### src/rtl/pc_seq_pkg.sv
// pc_seq_pkg: shared types and encodings for the PC sequencer.
// The pc_src encodings are also used by program_counter and anything that
// decodes its select input, so they live here rather than in the FSM.
package pc_seq_pkg;

   // Sequencer FSM states
   typedef enum logic [2:0] {
      ST_IDLE   = 3'd0,
      ST_FETCH  = 3'd1,
      ST_DECODE = 3'd2,
      ST_EXEC   = 3'd3,
      ST_UPDATE = 3'd4,
      ST_FAULT  = 3'd5
   } state_t;

   // How the next PC is chosen for a retired instruction
   typedef enum logic [1:0] {
      CLS_SEQ    = 2'd0,
      CLS_JUMP   = 2'd1,
      CLS_REG    = 2'd2,
      CLS_BRANCH = 2'd3
   } instr_class_t;

   // Primary opcodes (instr[31:26])
   localparam logic [5:0] OP_SPECIAL = 6'b000000;
   localparam logic [5:0] OP_J       = 6'b000010;
   localparam logic [5:0] OP_JAL     = 6'b000011;
   localparam logic [5:0] OP_BEQ     = 6'b000100;
   localparam logic [5:0] OP_BNE     = 6'b000101;

   // SPECIAL function codes (instr[5:0])
   localparam logic [5:0] FN_JR      = 6'b001000;
   localparam logic [5:0] FN_JALR    = 6'b001001;

   // program_counter source select
   localparam logic [1:0] PC_SRC_BRANCH = 2'b00;
   localparam logic [1:0] PC_SRC_JUMP   = 2'b01;
   localparam logic [1:0] PC_SRC_REG    = 2'b10;
   localparam logic [1:0] PC_SRC_SEQ    = 2'b11;

   // beq is taken on a zero ALU result, bne on a non-zero one
   function automatic logic branch_taken(input logic is_bne, input logic alu_zero);
      return is_bne ? !alu_zero : alu_zero;
   endfunction

endpackage

### src/rtl/pc_seq_decode.sv
// pc_seq_decode: combinational classification of a captured instruction
// into the PC update class, plus a flag selecting bne over beq polarity.
module pc_seq_decode
   import pc_seq_pkg::*;
(
   input  logic [5:0]   opcode,
   input  logic [5:0]   funct,
   output instr_class_t cls,
   output logic         is_bne
);

   // Map opcode/funct onto the PC update class; anything unlisted is sequential
   always_comb begin
      cls = CLS_SEQ;
      case (opcode)
         OP_J, OP_JAL:     cls = CLS_JUMP;
         OP_BEQ, OP_BNE:   cls = CLS_BRANCH;
         OP_SPECIAL: begin
            if ((funct == FN_JR) || (funct == FN_JALR)) begin
               cls = CLS_REG;
            end
         end
         default:          cls = CLS_SEQ;
      endcase
   end

   assign is_bne = (opcode == OP_BNE);

endmodule

### src/rtl/pc_sequencer.sv
// pc_sequencer: multicycle PC sequencing FSM for the MIPS-subset core.
// Per instruction: fetch (req/ack), decode, wait for execute, then a single
// PC write with the pc_src select for that instruction.
// Optional fetch watchdog: define PC_SEQ_TIMEOUT_EN to fault (sticky trap)
// after MEM_TIMEOUT request cycles without an acknowledge.
module pc_sequencer
   import pc_seq_pkg::*;
#(
   parameter int MEM_TIMEOUT = 15,
   parameter int COUNT_W     = 32
)
(
   input  logic               clk,
   input  logic               rst_n,
   output logic               imem_req,
   input  logic               imem_ack,
   input  logic [31:0]        instr,
   output logic               ir_load,
   output logic               exec_start,
   input  logic               exec_done,
   input  logic               alu_zero,
   output logic [1:0]         pc_src,
   output logic               pc_en,
   output logic [COUNT_W-1:0] instr_count,
   output logic               trap
);

   state_t       state;
   state_t       next_state;

   logic [5:0]   opcode_q;
   logic [5:0]   funct_q;
   instr_class_t dec_cls;
   logic         dec_is_bne;
   instr_class_t cls_q;
   logic         taken_q;
   logic         exec_first_q;
   logic         timeout_hit;

   // Only the opcode and funct fields steer sequencing
   logic         unused_instr;
   assign unused_instr = ^instr[25:6];

   pc_seq_decode u_decode (
      .opcode (opcode_q),
      .funct  (funct_q),
      .cls    (dec_cls),
      .is_bne (dec_is_bne)
   );

`ifdef PC_SEQ_TIMEOUT_EN
   localparam int WD_W = $clog2(MEM_TIMEOUT + 1);

   // wait_cnt holds how many request cycles have already gone unanswered;
   // it is zero on FETCH entry because it clears in every other state
   logic [WD_W-1:0] wait_cnt;

   // Count unanswered request cycles while fetching
   always_ff @(posedge clk or negedge rst_n) begin
      if (!rst_n) begin
         wait_cnt <= '0;
      end else if ((state == ST_FETCH) && !imem_ack) begin
         wait_cnt <= wait_cnt + 1'b1;
      end else begin
         wait_cnt <= '0;
      end
   end

   // The MEM_TIMEOUT-th request cycle without ack faults; an ack in that
   // same cycle still wins because the term requires !imem_ack
   assign timeout_hit = (state == ST_FETCH) && !imem_ack &&
                        (wait_cnt == WD_W'(MEM_TIMEOUT - 1));
`else
   // MEM_TIMEOUT only matters with the watchdog compiled in
   logic unused_timeout;
   assign unused_timeout = |MEM_TIMEOUT;
   assign timeout_hit    = 1'b0;
`endif

   // State register
   always_ff @(posedge clk or negedge rst_n) begin
      if (!rst_n) begin
         state <= ST_IDLE;
      end else begin
         state <= next_state;
      end
   end

   // Next-state logic
   always_comb begin
      next_state = state;
      case (state)
         ST_IDLE:   next_state = ST_FETCH;
         ST_FETCH: begin
            if (imem_ack) begin
               next_state = ST_DECODE;
            end else if (timeout_hit) begin
               next_state = ST_FAULT;
            end
         end
         ST_DECODE: next_state = ST_EXEC;
         ST_EXEC: begin
            if (exec_done) begin
               next_state = ST_UPDATE;
            end
         end
         ST_UPDATE: next_state = ST_FETCH;
         ST_FAULT:  next_state = ST_FAULT;
         default:   next_state = ST_IDLE;
      endcase
   end

   // Output decode from state and the per-instruction registers; ir_load is
   // the one term that follows imem_ack directly, since instr is only valid
   // in the ack cycle and the external IR must capture it then
   always_comb begin
      imem_req   = (state == ST_FETCH);
      ir_load    = (state == ST_FETCH) && imem_ack;
      exec_start = (state == ST_EXEC) && exec_first_q;
      pc_en      = (state == ST_UPDATE);
      pc_src     = PC_SRC_SEQ;
      if (state == ST_UPDATE) begin
         case (cls_q)
            CLS_JUMP:   pc_src = PC_SRC_JUMP;
            CLS_REG:    pc_src = PC_SRC_REG;
            CLS_BRANCH: pc_src = taken_q ? PC_SRC_BRANCH : PC_SRC_SEQ;
            default:    pc_src = PC_SRC_SEQ;
         endcase
      end
`ifdef PC_SEQ_TIMEOUT_EN
      trap = (state == ST_FAULT);
`else
      trap = 1'b0;
`endif
   end

   // Capture the fields that steer decode when the fetch completes
   always_ff @(posedge clk) begin
      if ((state == ST_FETCH) && imem_ack) begin
         opcode_q <= instr[31:26];
         funct_q  <= instr[5:0];
      end
   end

   // Latch the class in DECODE and the branch decision when execute finishes
   always_ff @(posedge clk or negedge rst_n) begin
      if (!rst_n) begin
         cls_q   <= CLS_SEQ;
         taken_q <= 1'b0;
      end else begin
         if (state == ST_DECODE) begin
            cls_q <= dec_cls;
         end
         if ((state == ST_EXEC) && exec_done) begin
            taken_q <= branch_taken(dec_is_bne, alu_zero);
         end
      end
   end

   // DECODE always leads to EXEC, so this marks the first EXEC cycle
   always_ff @(posedge clk or negedge rst_n) begin
      if (!rst_n) begin
         exec_first_q <= 1'b0;
      end else begin
         exec_first_q <= (state == ST_DECODE);
      end
   end

   // Retired-instruction counter, bumped as the UPDATE cycle completes
   always_ff @(posedge clk or negedge rst_n) begin
      if (!rst_n) begin
         instr_count <= '0;
      end else if (state == ST_UPDATE) begin
         instr_count <= instr_count + 1'b1;
      end
   end

endmodule

### config.mk
export PLATFORM = ihp-sg13g2
export DESIGN_NAME = pc_sequencer
export DESIGN_NICKNAME = d
export VERILOG_FILES = /design/src/rtl/pc_seq_pkg.sv /design/src/rtl/pc_seq_decode.sv /design/src/rtl/pc_sequencer.sv
export SDC_FILE = /design/constraint.sdc
export NUM_CORES = 1
export LEC_CHECK = 0
export BUFFER_PORTS_ARGS = -buffer_cell sg13g2_buf_2
export CAP_MARGIN = 20
export CORE_ASPECT_RATIO = 0.8
export CORE_MARGIN = 22
export CORE_UTILIZATION = 51
export DETAILED_ROUTE_END_ITERATION = 10
export PLACE_DENSITY = 0.89
export SLEW_MARGIN = 30
export SYNTH_ARGS = -nofsm -noshare
export SYNTH_HDL_FRONTEND = slang
export SYNTH_SLANG_ARGS = --single-unit
export TNS_END_PERCENT = 20
### constraint.sdc
create_clock -name clk -period 1.6 [get_ports clk]
set_clock_uncertainty 0.2 [all_clocks]
set_input_delay 0.16 -clock clk [delete_from_list [all_inputs] [get_ports clk]]
set_output_delay 0.16 -clock clk [all_outputs]
set_load 0.005 [all_outputs]
### ihp-sg13g2_excerpts/config.mk
# From ihp-sg13g2/config.mk (excerpt)
# A value set with ?= is a default, which the design's own settings replace.
export DONT_USE_CELLS += \
sg13g2_lgcp_1 \
sg13g2_sighold \
sg13g2_slgcp_1 \
sg13g2_dfrbp_2
export MIN_ROUTING_LAYER    ?= Metal2
export MAX_ROUTING_LAYER    ?= Metal5
### ihp-sg13g2_excerpts/tech.lef
# From ihp-sg13g2/lef/sg13g2_tech.lef (excerpt)
LAYER Metal1
  TYPE ROUTING ;
  DIRECTION HORIZONTAL ;
  PITCH 0.42 ;
  WIDTH 0.16 ;
END Metal1
LAYER Metal2
  TYPE ROUTING ;
  DIRECTION VERTICAL ;
  PITCH 0.48 ;
  WIDTH 0.20 ;
END Metal2
LAYER Metal3
  TYPE ROUTING ;
  DIRECTION HORIZONTAL ;
  PITCH 0.42 ;
  WIDTH 0.20 ;
END Metal3
LAYER Metal4
  TYPE ROUTING ;
  DIRECTION VERTICAL ;
  PITCH 0.48 ;
  WIDTH 0.20 ;
END Metal4
LAYER Metal5
  TYPE ROUTING ;
  DIRECTION HORIZONTAL ;
  PITCH 0.42 ;
  WIDTH 0.20 ;
END Metal5
# From ihp-sg13g2/lef/sg13g2_stdcell.lef (excerpt)
SITE CoreSite
  CLASS CORE ;
  SIZE 0.48 BY 3.78 ;
END CoreSite
### ihp-sg13g2_excerpts/setRC.tcl
# From ihp-sg13g2/setRC.tcl (excerpt)
# kohm/um and pF/um, for estimates until the routed wires are extracted.
set_layer_rc -layer Metal2 -resistance 2.53519E-03 -capacitance 1.69121E-04
set_layer_rc -layer Metal3 -resistance 1.54329E-03 -capacitance 1.82832E-04
set_layer_rc -layer Metal4 -resistance 6.31424E-04 -capacitance 1.66454E-04
set_layer_rc -layer Metal5 -resistance 6.84051E-04 -capacitance 8.57431E-05
set_wire_rc -signal -resistance 2.07259E-03 -capacitance 1.73072E-04
set_wire_rc -clock -resistance 2.48603E-03 -capacitance 1.44812E-04
### ihp-sg13g2_excerpts/cells.lib
/* Excerpt of the cell library that the flow read, with its values unchanged. Cells: for some kinds
   of gate, the type with the most instances after synthesis (run 1). It also covers part of the
   worst setup path after layout (run 1). Delay tables are given for some arcs of that path.
   Everything else is left out. */
/* ihp-sg13g2/lib/sg13g2_stdcell_typ_1p20V_25C.lib */
library (sg13g2_stdcell_typ_1p20V_25C) {
  delay_model : table_lookup;
  capacitive_load_unit (1,pf);
  leakage_power_unit : "1pW";
  time_unit : "1ns";
  voltage_unit : "1V";
  nom_temperature : 25;
  nom_voltage : 1.2;
  operating_conditions (sg13g2_stdcell_typ_1p20V_25C) {
    process : 1;
    temperature : 25;
    voltage : 1.2;
  }
  lu_table_template (TIMING_DELAY_7x7ds1) {
    variable_1 : input_net_transition;
    variable_2 : total_output_net_capacitance;
  }
  cell (sg13g2_buf_2) {
    area : 9.072;
    pin (X) {
      direction : "output";
      function : "A";
      max_capacitance : 0.6;
      timing () {
        related_pin : "A";
        timing_sense : positive_unate;
        timing_type : combinational;
        cell_rise (TIMING_DELAY_7x7ds1) {
          index_1 ("0.0186, 0.0966, 0.174, 0.3294, 0.6408, 1.263, 2.5074");
          index_2 ("0.001, 0.0468, 0.078, 0.1296, 0.216, 0.36, 0.6");
          values ( \
            "0.0560683, 0.126202, 0.169967, 0.241918, 0.362315, 0.562233, 0.895548", \
            "0.0935084, 0.164723, 0.20844, 0.280341, 0.400506, 0.601202, 0.934418", \
            "0.117733, 0.190429, 0.234213, 0.306203, 0.42641, 0.626761, 0.960431", \
            "0.152792, 0.229717, 0.272788, 0.344359, 0.46425, 0.664215, 0.997503", \
            "0.200937, 0.287749, 0.330368, 0.401223, 0.520785, 0.719891, 1.05289", \
            "0.26609, 0.368462, 0.411913, 0.48229, 0.601108, 0.800279, 1.13212", \
            "0.354724, 0.48041, 0.528316, 0.600564, 0.719995, 0.917843, 1.24889" \
          );
        }
      }
    }
    pin (A) {
      direction : "input";
      capacitance : 0.00261926;
      rise_capacitance : 0.002663;
      fall_capacitance : 0.00257552;
    }
  }
  cell (sg13g2_dfrbpq_1) {
    area : 48.9888;
    cell_leakage_power : 510.516;
    pin (Q) {
      direction : "output";
      function : "IQ";
      max_capacitance : 0.3;
      timing () {
        related_pin : "CLK";
        timing_sense : non_unate;
        timing_type : rising_edge;
        cell_rise (TIMING_DELAY_7x7ds1) {
          index_1 ("0.0186, 0.0966, 0.174, 0.3294, 0.6408, 1.263, 2.5074");
          index_2 ("0.001, 0.0234, 0.039, 0.0648, 0.108, 0.18, 0.3");
          values ( \
            "0.156312, 0.221556, 0.264872, 0.336742, 0.456284, 0.655461, 0.98727", \
            "0.193883, 0.259702, 0.303134, 0.374646, 0.494267, 0.693571, 1.02603", \
            "0.219552, 0.28525, 0.328671, 0.400172, 0.519756, 0.718981, 1.05283", \
            "0.258003, 0.323679, 0.367198, 0.438686, 0.558207, 0.75734, 1.0894", \
            "0.313349, 0.378983, 0.422406, 0.494019, 0.613563, 0.812697, 1.14462", \
            "0.389671, 0.455303, 0.498808, 0.570266, 0.689911, 0.889149, 1.22102", \
            "0.492522, 0.55849, 0.601935, 0.673454, 0.793027, 0.992345, 1.32417" \
          );
        }
      }
    }
    pin (CLK) {
      direction : "input";
      capacitance : 0.00276968;
      rise_capacitance : 0.00296935;
      fall_capacitance : 0.00253673;
    }
    pin (D) {
      direction : "input";
      capacitance : 0.00141962;
      rise_capacitance : 0.00140953;
      fall_capacitance : 0.00142972;
    }
    pin (RESET_B) {
      direction : "input";
      capacitance : 0.00508666;
      rise_capacitance : 0.00509659;
      fall_capacitance : 0.00507838;
    }
    ff (IQ,IQN) {
      clear : "RESET_B'";
      clocked_on : "CLK";
      next_state : "D";
    }
  }
  cell (sg13g2_inv_1) {
    area : 5.4432;
    pin (Y) {
      direction : "output";
      function : "!(A)";
      max_capacitance : 0.3;
      timing () {
        related_pin : "A";
        timing_sense : negative_unate;
        timing_type : combinational;
        cell_fall (TIMING_DELAY_7x7ds1) {
          index_1 ("0.0186, 0.0966, 0.174, 0.3294, 0.6408, 1.263, 2.5074");
          index_2 ("0.001, 0.0234, 0.039, 0.0648, 0.108, 0.18, 0.3");
          values ( \
            "0.0198838, 0.0721482, 0.106608, 0.163526, 0.258838, 0.417664, 0.68239", \
            "0.0396842, 0.11785, 0.155482, 0.21366, 0.309006, 0.467732, 0.732414", \
            "0.0504068, 0.151895, 0.196172, 0.259858, 0.357974, 0.517016, 0.781368", \
            "0.0639681, 0.20284, 0.259958, 0.33725, 0.447722, 0.613551, 0.87889", \
            "0.0825663, 0.278092, 0.355484, 0.457674, 0.59548, 0.788178, 1.07181", \
            "0.10692, 0.382434, 0.493138, 0.633677, 0.820791, 1.06594, 1.40599", \
            "0.138582, 0.518518, 0.678865, 0.883179, 1.1421, 1.4823, 1.92415" \
          );
        }
      }
    }
    pin (A) {
      direction : "input";
      capacitance : 0.00286745;
      rise_capacitance : 0.0029192;
      fall_capacitance : 0.00281571;
    }
  }
  cell (sg13g2_mux2_1) {
    area : 18.144;
    cell_leakage_power : 246.339;
    pin (X) {
      direction : "output";
      function : "(!S*A0)+(S*A1)";
      max_capacitance : 0.3;
    }
    pin (A0) {
      direction : "input";
      capacitance : 0.00278055;
      rise_capacitance : 0.00282301;
      fall_capacitance : 0.00273808;
    }
    pin (A1) {
      direction : "input";
      capacitance : 0.00288461;
      rise_capacitance : 0.0029269;
      fall_capacitance : 0.00284232;
    }
    pin (S) {
      direction : "input";
      capacitance : 0.00505031;
      rise_capacitance : 0.00509659;
      fall_capacitance : 0.00500403;
    }
  }
  cell (sg13g2_nand2_1) {
    area : 7.2576;
    cell_leakage_power : 81.2456;
    pin (Y) {
      direction : "output";
      function : "!(A*B)";
      max_capacitance : 0.3;
    }
    pin (A) {
      direction : "input";
      capacitance : 0.00288593;
      rise_capacitance : 0.00292764;
      fall_capacitance : 0.00284422;
    }
    pin (B) {
      direction : "input";
      capacitance : 0.00297812;
      rise_capacitance : 0.00309603;
      fall_capacitance : 0.0028602;
    }
  }
  cell (sg13g2_xnor2_1) {
    area : 14.5152;
    cell_leakage_power : 194.767;
    pin (Y) {
      direction : "output";
      function : "!(A^B)";
      max_capacitance : 0.3;
    }
    pin (A) {
      direction : "input";
      capacitance : 0.00562179;
      rise_capacitance : 0.00565498;
      fall_capacitance : 0.0055886;
    }
    pin (B) {
      direction : "input";
      capacitance : 0.00508831;
      rise_capacitance : 0.00510961;
      fall_capacitance : 0.00506701;
    }
  }
}
==> Cells and area after synthesis (run 1), for the excerpt's cell types <==
{ "synth_cells_by_type": {"columns": ["lib_cell", "count", "total_area_um2"], "rows": [
  ["dfrbpq_1", 50, 2449.4],
  ["xnor2_1", 20, 290.3],
  ["nand2_1", 14, 101.6],
  ["mux2_1", 12, 217.7],
  ["inv_1", 8, 43.5],
  ["buf_2", 2, 18.1],
  ["types not in the excerpt (25)", 86, 930.8],
  ["all cells", 192, 4051.6]
]} }

==> Worst setup path after layout (run 1), arc by arc <==
Loads are pin plus wire capacitance. Wire resistance can move a delay away from a plain table lookup.
{ "layout_path_start": {"kind": "register to output", "launch_clk_at_ns": 0.2239} }
{ "layout_path_arcs": {"columns": ["lib_cell", "arc", "edges", "input_wire_delay_ns", "input_slew_ns", "load_pF", "cell_delay_ns"], "rows": [
  ["dfrbpq_1", "CLK -> Q", "rise -> rise", 0.0000, 0.0450, 0.0130, 0.2039],
  ["inv_1", "A -> Y", "rise -> fall", 0.0002, 0.0614, 0.0147, 0.0713],
  ["nor3_1", "B -> Y", "fall -> rise", 0.0001, 0.0587, 0.0081, 0.1481],
  ["and2_2", "B -> X", "rise -> rise", 0.0000, 0.1428, 0.0447, 0.2104],
  ["buf_2", "A -> X", "rise -> rise", 0.0005, 0.1070, 0.0470, 0.1678],
  ["buf_2", "A -> X", "rise -> rise", 0.0007, 0.1029, 0.0075, 0.1055]
]} }
{ "layout_path_end": {"t_arrival_ns": 1.1324, "required_time_ns": 1.2400, "setup_slack_ns": 0.1076} }

==> results.ini, run 1 <==
[worst_setup_path]
cp_max_fo=8
cp.depth=5
crit_path_frequent_cell=buf_2
path_buf_inv=3
crit_path_top_delay_cell=and2_2
worstRegToRegCells=5
crit_type=reg -> out
worstPathRequired_ns=1.24
crit_arrival_ns=1.13
endpoint_kind=primary output
cpLargestDelayFamily=simple AND/OR/NAND/NOR gates
crit_chain=inv_1 > nor3_1 > and2_2 > buf_2 > buf_2
cpPeakStageDelay_ns=0.21
setup.worst_path.start_class=flip-flop

[yosys]
syn_area_um2=4050
ys.warnings.count=1
avgSynthCellArea_um2=21.1
synth.most_common_cell=dfrbpq_1
synth_seq_cells=50
synth_top_cell_by_area=dfrbpq_1
synth-seq-area-share=0.605
netlist_instances=192
yosysUniqueCellTypes=31
synth_top_area_share=0.605
yosys-top-cells-count=50 x dfrbpq_1, 20 x xnor2_1, 14 x nand2_1, 14 x xor2_1, 13 x nand3_1
synth.area.top_cells=dfrbpq_1 60%, xnor2_1 7.2%, mux2_1 5.4%
synth_flop_cell=dfrbpq_1

[timing]
fanout_violations=0
fmax_ghz=0.670
worstMarginPinSlew_ns=0.263
setup_violations=0
hold_ws_ns=0.0283
maxSlewHeadroom=0.895
final-max-slew-violation-count=0
final-hold-violation-count=0
finalCriticalPeriod_ns=1.49
final.period_utilization=0.933

[global_route]
antenna_found_initial=0
gr-total-overflow=0
grt_use_total=0.0558
grt_pass1_wl_um=10800
grt_max_degree=9
grt_pass1_vias=1581

[flow_run]
drv_cap=0

[final_layout]
syn_to_final_growth_pct=25.0
n_antenna_cell=0
final_nets=324
drive_above_1_share=0.247
fin_cells=291

[floorplanning]
chipWidth_um=144
die_height_um=124
core_um2=7510
die_area_um2=17800
nWellTaps=0
ios=76
num_rows=20
initial_core_util=0.539

[clocking]
h-tree-depth=3
clockRootBuffer=buf_4
tritoncts=built
cts_buffers=9
clock_path_buffers=2
worstSkewPairLatency_ns=0.23
clock-sinks=50
postCtsSetupBuffers=0
clk_pin_slew_ns=0.04

[drt]
dr.pass1.iters=4
drt-initial-drc-count=61
viasPerCell=5.41
dr_wl_metal4_um=62
vias=1574
post_drt_wl_per_cell_um=24.6
ant_nets=0
wl_metal3_um=2890
route.detailed.drc=0
drt-metal2-wl_um=4200
postRouteWirelength_um=7150

[power]
p_comb_frac=0.024
p_sw_uw=275
p_sw_frac=0.125
clockPowerShare=0.214
p_seq_frac=0.763
power_leakage_uw=0.182
vdd_drop_max_mv=5.77
power.internal_uw=1920
power_density_nw_per_um2=434

[outcome]
status=finished, final reports clean

[hold_path]
min_path_cells=3
min_path_type=in -> reg

[placement]
port_buffers=53
dp.cells=262
gp_congestion=0.482
post-dp-hpwl_um=5620

repair_timing:
action,in CTS,in global routing
hold buffers,14,0
resized for setup,0,3
hold endpoints to repair,16,0
endpoints found under the setup margin,0,6
layout by cell type, fill, tap and decap left out, types with 3 or more instances in the layout:
| cell | instances |
|---|---|
| buf_2 | 55 |
| inv_1 | 14 |
| dfrbpq_1 | 50 |
| nand2b_1 | 4 |
| nand4_1 | 6 |
| o21ai_1 | 3 |
| nand2_1 | 14 |
| xor2_1 | 14 |
| nor3_1 | 8 |
| nor2_1 | 5 |
| nor4_1 | 3 |
| mux2_1 | 12 |
| and2_1 | 3 |
| buf_1 | 9 |
| xnor2_1 | 20 |
| tiehi | 11 |
| nand3_1 | 13 |
| and3_1 | 3 |
| buf_4 | 9 |
| dlygate4sd3_1 | 14 |
registers in the layout, indices dropped and copies added, names as in the netlist:
signal        cells
funct_q           5
taken_q           1
state             3
opcode_q          6
exec_first_q      1
cls_q             2
instr_count      32
power groups by stage:
stage                     logic [uW]  clock network [uW]  registers [uW]
after global placement          30.2                   0            1700
after CTS                       51.0                 486            1680
final                           52.0                 470            1680
after detailed placement        31.6                   0            1700
after floorplan                 3.82                   0            1700
after global routing            55.6                 525            1670
final timing paths:
path	from	end	slack [ns]
min in group asynchronous	rst_n	instr_count[1]	0.33
worst min register to register	instr_count[31]	instr_count[31]	0.08
worst max-delay path	state[0]	ir_load	0.11
max in group asynchronous	rst_n	instr_count[22]	0.58
worst max register to register	instr_count[16]	instr_count[30]	0.11
worst min-delay path	imem_ack	state[0]	0.03
logic make-up after synthesis:
family / count (synthesis) / synth area share
xor+xnor: 34 / 0.122
compound gates: 6 / 0.0143
flops: 50 / 0.605
buf+inv: 12 / 0.0188
mux: 12 / 0.0537
other cells: 2 / 0.00358
simple gates: 76 / 0.183
per-layer routing:
layer   GRT usage  share of wire
Metal5          0              0
Metal4          0         0.0087
Metal3     0.0800           0.40
Metal2      0.151           0.59
layout make-up:
class | count | area (um2)
flip-flops and latches | 50 | 2450
fillers | 360 | 2450
multi-input cells | 128 | 1530
repair buffers | 78 | 793
clock buffers | 9 | 131
tie cells | 12 | 87.1
inverters | 8 | 43.5
clock inverters | 6 | 32.7
worst reg2reg max path: cells and delay by family, from the launching register on:
| kind | cells | stage delay [ns] |
|---|---|---|
| flops | 1 | 0.23 |
| simple gates | 4 | 0.80 |
| xor+xnor | 1 | 0.13 |
through the flow:
step / worst slack (ns) / cell area [um2] / total power [uW] / util / TNS (ns)
2_1_floorplan: 0.220 / 4120 / 1700 / - / 0
3_3_place_gp: 0.143 / 4660 / 1730 / 0.620 / 0
3_5_place_dp: 0.0894 / 4660 / 1730 / 0.620 / 0
4_1_cts: 0.0216 / 5050 / 2210 / 0.672 / 0
5_1_grt: -0.00819 / 5070 / 2250 / 0.674 / -0.00819
6_report: 0.108 / 5070 / 2200 / 0.674 / 0
No activity file was read; power rests on OpenSTA's default activity.
==> run 2, diff against run 1 <==
- BUFFER_PORTS_ARGS: -buffer_cell sg13g2_buf_2 -> -buffer_cell sg13g2_buf_4
- MAX_ROUTING_LAYER: unset -> Metal4
==> results.ini, run 2 (synthesized netlist as in run 1, its figures left out) <==
[worst_setup_path]
crit_chain=nand3_1 > or2_1 > or4_1 > nor4_1 > xor2_1
cp_max_fo=5  ; -3
r2r-start=instr_count[17]
path_buf_inv=0  ; -3
setup.worst_path.start_class=flip-flop
cpPeakStageDelay_ns=0.30  ; +0.09 ns
cpLargestDelayFamily=simple AND/OR/NAND/NOR gates
crit_type=reg -> reg
worst-r2r-setup-slack_ns=0.08  ; -0.03 ns
r2r_end=instr_count[30]
worstRegToRegCells=5  ; unchanged
crit_arrival_ns=1.42  ; +0.29 ns
crit_path_top_delay_cell=or4_1
worstPathRequired_ns=1.50  ; +0.26 ns
endpoint_kind=flip-flop

[drt]
dr.pass1.iters=6  ; +2
postRouteWirelength_um=7210  ; +0.77%
wl_metal3_um=2840  ; -1.7%
drt-metal2-wl_um=4190  ; -0.19%
vias=1599  ; +1.6%
route.detailed.drc=0  ; unchanged
post_drt_wl_per_cell_um=24.3  ; -1.3%
dr_wl_metal4_um=173  ; +180%
drt-initial-drc-count=59  ; -3.3%
viasPerCell=5.38  ; -0.46%
ant_nets=0  ; unchanged

[power]
power_leakage_uw=0.170  ; -6.3%
vdd_drop_max_mv=4.93  ; -15%
power_density_nw_per_um2=409  ; -5.7%

[final_layout]
layout_common_cells=64 x buf_4, 50 x dfrbpq_1, 20 x xnor2_1, 15 x dlygate4sd3_1
top_regs=instr_count: 32 flops, opcode_q: 6 flops, funct_q: 5 flops
final_nets=330  ; +1.9%
n_antenna_cell=0  ; unchanged
largest_reg_flops=32  ; unchanged
layout_commonest_cell=buf_4
fillers=340  ; -5.6%
drive_above_1_share=0.242  ; -0.00500
fin_cells=297  ; +2.1%
syn_to_final_growth_pct=33.4
utilization=0.720  ; +0.0452
max_flop_register=instr_count

[clocking]
clock_path_buffers=2  ; unchanged
clk_pin_slew_ns=0.05  ; about the same
cts_buffers=9  ; unchanged
h-tree-depth=3  ; unchanged
tritoncts=built
worstSkewPairLatency_ns=0.23  ; about the same
clock-sinks=50  ; unchanged
clockRootBuffer=buf_4

[timing]
fmax_ghz=0.657  ; -1.9%
setup_violations=0  ; unchanged
final-max-slew-violation-count=0  ; unchanged
fanout_violations=0  ; unchanged
rsz0062_at_grt=yes
maxSlewHeadroom=0.911  ; +0.0154
final.period_utilization=0.951  ; +0.0179
final-hold-violation-count=0  ; unchanged
worstMarginPinSlew_ns=0.224  ; -0.0387 ns
finalCriticalPeriod_ns=1.52  ; +0.0286 ns

[flow_run]
drv_cap=0  ; unchanged

[floorplanning]
nWellTaps=0  ; unchanged
die_area_um2=17800  ; unchanged
ios=76  ; unchanged
initial_core_util=0.539  ; unchanged
num_rows=20  ; unchanged
die_height_um=124  ; unchanged
core_um2=7510  ; unchanged
chipWidth_um=144  ; unchanged

[hold_path]
min_path_cells=1  ; -2
min_path_type=reg -> reg
whs_endpoint=instr_count[31]
hp-start=instr_count[31]

[global_route]
gr-total-overflow=0  ; unchanged
grt_max_degree=9  ; unchanged
antenna_found_initial=0  ; unchanged
grt_pass1_wl_um=11000  ; +1.7%
grt_use_total=0.0784  ; +0.0226
grt_pass1_vias=1671  ; +5.7%

[outcome]
status=finished, final reports clean

[placement]
port_buffers=53  ; unchanged
post-dp-hpwl_um=5730  ; +1.9%
dp.cells=264  ; +0.76%
gp_congestion=0.595  ; +23%

[run 2: repair_timing]
action | 4_1_cts | 5_1_grt
setup endpoints to repair | 0 | 6
hold endpoints to repair | 18 | 1
hold buffers | 14 | 1
setup buffers | 0 | 3
gates resized for setup | 0 | 1
[run 2: cell type report]
cell class / instances / area (um2) / area share
Inverter: 8 / 43.5 / 0.00806
Clock buffer: 9 / 131 / 0.0242
Sequential cell: 50 / 2450 / 0.453
Multi-Input combinational cell: 128 / 1510 / 0.280
Clock inverter: 6 / 32.7 / 0.00604
Timing Repair Buffer: 84 / 1150 / 0.212
Tie cell: 12 / 87.1 / 0.0161
[run 2: worst reg2reg max path, stage delays in order, from the launching register on]
cell	delay, ns
dfrbpq_1	0.22
nand3_1	0.14
or2_1	0.17
or4_1	0.30
nor4_1	0.23
xor2_1	0.14
[run 2: power by group]
group	internal [uW]	switching, uW	total, uW
Combinational	38.3	23.2	61.6
Clock	218	256	475
Sequential	1680	0	1680
Total	1930	280	2210
[run 2: worst max-delay path by stage]
stage / from / end / slack, ns / cells after the start
floorplan: instr_count[10] / instr_count[24] / 0.22 / 5
global placement: instr_count[17] / instr_count[30] / 0.14 / 5
global route: instr_count[17] / instr_count[30] / -0.01 / 5
finish: instr_count[17] / instr_count[30] / 0.08 / 5
CTS: state[0] / ir_load / 0.06 / 5
detailed placement: state[2] / instr_count[21] / 0.08 / 6
[run 2: through the flow]
stage / area (um2) / hold WS [ns] / total power, uW / setup slack (ns) / TNS, ns
floorplan: 4120 / 0.0570 / 1700 / 0.220 / 0
global placement: 4970 / 0.0699 / 1740 / 0.142 / 0
detailed placement: 4970 / 0.0716 / 1740 / 0.0841 / 0
CTS: 5360 / 0.00658 / 2230 / 0.0589 / 0
global route: 5410 / 0.103 / 2270 / -0.0124 / -0.0274
finish: 5410 / 0.0804 / 2210 / 0.0789 / 0
[run 2: layer usage]
metal / vias to the layer above / GRT usage / share of wire
Metal3: 27 / 0.0845 / 0.39
Metal2: 689 / 0.148 / 0.58
Metal1: 883 / - / -
Metal4: 0 / 0.00102 / 0.024
Metal5: - / - / 0
==> run 3, diff against run 2 <==
- CELL_PAD_IN_SITES_DETAIL_PLACEMENT: unset -> 0
- CELL_PAD_IN_SITES_GLOBAL_PLACEMENT: unset -> 1
- CORE_UTILIZATION: 51 -> 41
- REMOVE_ABC_BUFFERS: unset -> 1
==> results.ini, run 3 (synthesized netlist as in run 1, its figures left out) <==
[outcome]
status=finished, final reports clean

[placement]
post-dp-hpwl_um=5550  ; -3.1%
place_area_um2=4960  ; -0.15%
dp.cells=265  ; +0.38%
port_buffers=53  ; unchanged
gp_congestion=0.605  ; +1.6%

[clocking]
clock_path_buffers=2  ; unchanged
clock-sinks=50  ; unchanged
clockRootBuffer=buf_4
clk_pin_slew_ns=0.05  ; about the same
worstSkewPairLatency_ns=0.23  ; about the same
tritoncts=built
cts_buffers=9  ; unchanged
h-tree-depth=3  ; unchanged

[final_layout]
fin_area_um2=5400  ; -0.17%
layout_commonest_cell=buf_4
n_antenna_cell=0  ; unchanged
top_regs=instr_count: 32 flops, opcode_q: 6 flops, funct_q: 5 flops
drive_above_1_share=0.238  ; -0.00417
fin_cells=298  ; +0.34%
utilization=0.560  ; -0.160
syn_to_final_growth_pct=33.2
largest_reg_flops=32  ; unchanged
final_nets=331  ; +0.30%
layout_common_cells=63 x buf_4, 50 x dfrbpq_1, 20 x xnor2_1, 15 x buf_1
max_flop_register=instr_count

[floorplanning]
core_um2=9640  ; +28%
nWellTaps=0  ; unchanged
die_area_um2=20600  ; +16%
num_rows=23  ; +15%
chipWidth_um=155  ; +8.0%
initial_core_util=0.420  ; -0.119
die_height_um=133  ; +7.4%
ios=76  ; unchanged

[global_route]
gr-total-overflow=0  ; unchanged
grt_pass1_vias=1777  ; +6.3%
antenna_found_initial=0  ; unchanged
grt_use_total=0.0705  ; -0.00790
grt-busiest-layer=Metal2
grt_pass1_wl_um=11400  ; +4.3%
grtUsagemetal4=0  ; -0.00102
grt.metal2_usage=0.132  ; -0.0165
use_metal3=0.0777  ; -0.00681
grt_max_degree=9  ; unchanged

[worst_setup_path]
r2r-start=instr_count[17]
crit_path_top_delay_cell=or4_1
cp_max_fo=5  ; unchanged
crit_type=reg -> reg
path_buf_inv=0  ; unchanged
worstPathRequired_ns=1.50  ; about the same
cpPeakStageDelay_ns=0.28  ; -0.02 ns
endpoint_kind=flip-flop
cpLargestDelayFamily=simple AND/OR/NAND/NOR gates
r2r_end=instr_count[30]
crit_chain=nand3_1 > or2_1 > or4_1 > nor4_1 > xor2_1
worstRegToRegCells=5  ; unchanged
worst-r2r-setup-slack_ns=0.10  ; +0.02 ns
crit_arrival_ns=1.40  ; -0.02 ns
setup.worst_path.start_class=flip-flop

[hold_path]
whs_endpoint=state[0]
hp-start=imem_ack
min_path_cells=3  ; +2
min_path_type=in -> reg

[drt]
vias=1563  ; -2.3%
drt-initial-drc-count=68  ; +15%
route.detailed.drc=0  ; unchanged
postRouteWirelength_um=7200  ; about the same
post_drt_wl_per_cell_um=24.2  ; -0.39%
viasPerCell=5.24  ; -2.6%
ant_nets=0  ; unchanged
dr.pass1.iters=4  ; -2

[power]
power_leakage_uw=0.303  ; +78%
power_density_nw_per_um2=411  ; +0.47%
vdd_drop_max_mv=8.00  ; +62%

[timing]
setup_violations=0  ; unchanged
worstMarginPinSlew_ns=0.225  ; +0.000697 ns
final-hold-violation-count=0  ; unchanged
final.period_utilization=0.935  ; -0.0152
fanout_violations=0  ; unchanged
maxSlewHeadroom=0.910  ; about the same
final-max-slew-violation-count=0  ; unchanged
finalCriticalPeriod_ns=1.50  ; -0.0244 ns
fmax_ghz=0.668  ; +1.6%

[flow_run]
drv_cap=0  ; unchanged

## run 3: timing repair
item	4_1_cts	5_1_grt
endpoints found under the setup margin	0	3
hold endpoints to repair	17	0
setup buffers	0	4
gates resized for setup	0	3
hold buffers	14	0
## run 3: area by class of cell
cell class / instances / area [um2]
Tie cell: 12 / 87.1
Inverter: 8 / 43.5
Sequential cell: 50 / 2450
Clock buffer: 9 / 131
Timing Repair Buffer: 85 / 1140
Clock inverter: 6 / 32.7
Multi-Input combinational cell: 128 / 1510
Fill cell: 510 / 4240
## run 3: worst max path at each step
stage	startpoint	to	slack [ns]	depth (start not counted)
after CTS	state[0]	ir_load	0.03	5
after global placement	state[2]	instr_count[24]	0.12	5
after detailed placement	state[2]	instr_count[24]	0.1	5
after floorplan	instr_count[2]	instr_count[30]	0.06	5
final	instr_count[17]	instr_count[30]	0.10	5
after global routing	state[2]	instr_count[26]	-0.005	6
## run 3: routing by layer
layer | vias up | routed length, um
Metal4 | 0 | 23
Metal3 | 6 | 3000
Metal5 | - | 0
Metal1 | 883 | -
Metal2 | 674 | 4170
## run 3: where the power goes
group / switching (uW) / internal, uW
Combinational: 23.7 / 37.9
Clock: 263 / 218
Sequential: 0 / 1680
## run 3: worst reg2reg max path, stage delays in order (launching register included)
cell and delay (ns):
dfrbpq_1 0.23, nand3_1 0.16, or2_1 0.17, or4_1 0.28
nor4_1 0.20, xor2_1 0.14
## run 3: metrics by stage
| step | hold WS [ns] | total power, uW | setup WS [ns] | setup TNS, ns |
|---|---|---|---|---|
| floorplan | 0.0570 | 1700 | 0.0621 | 0 |
| global placement | 0.0685 | 1740 | 0.115 | 0 |
| detailed placement | 0.0694 | 1740 | 0.0989 | 0 |
| CTS | 0.0456 | 2240 | 0.0285 | 0 |
| global route | 0.0174 | 2280 | -0.00511 | -0.00511 |
| finish | 0.0281 | 2220 | 0.103 | 0 |
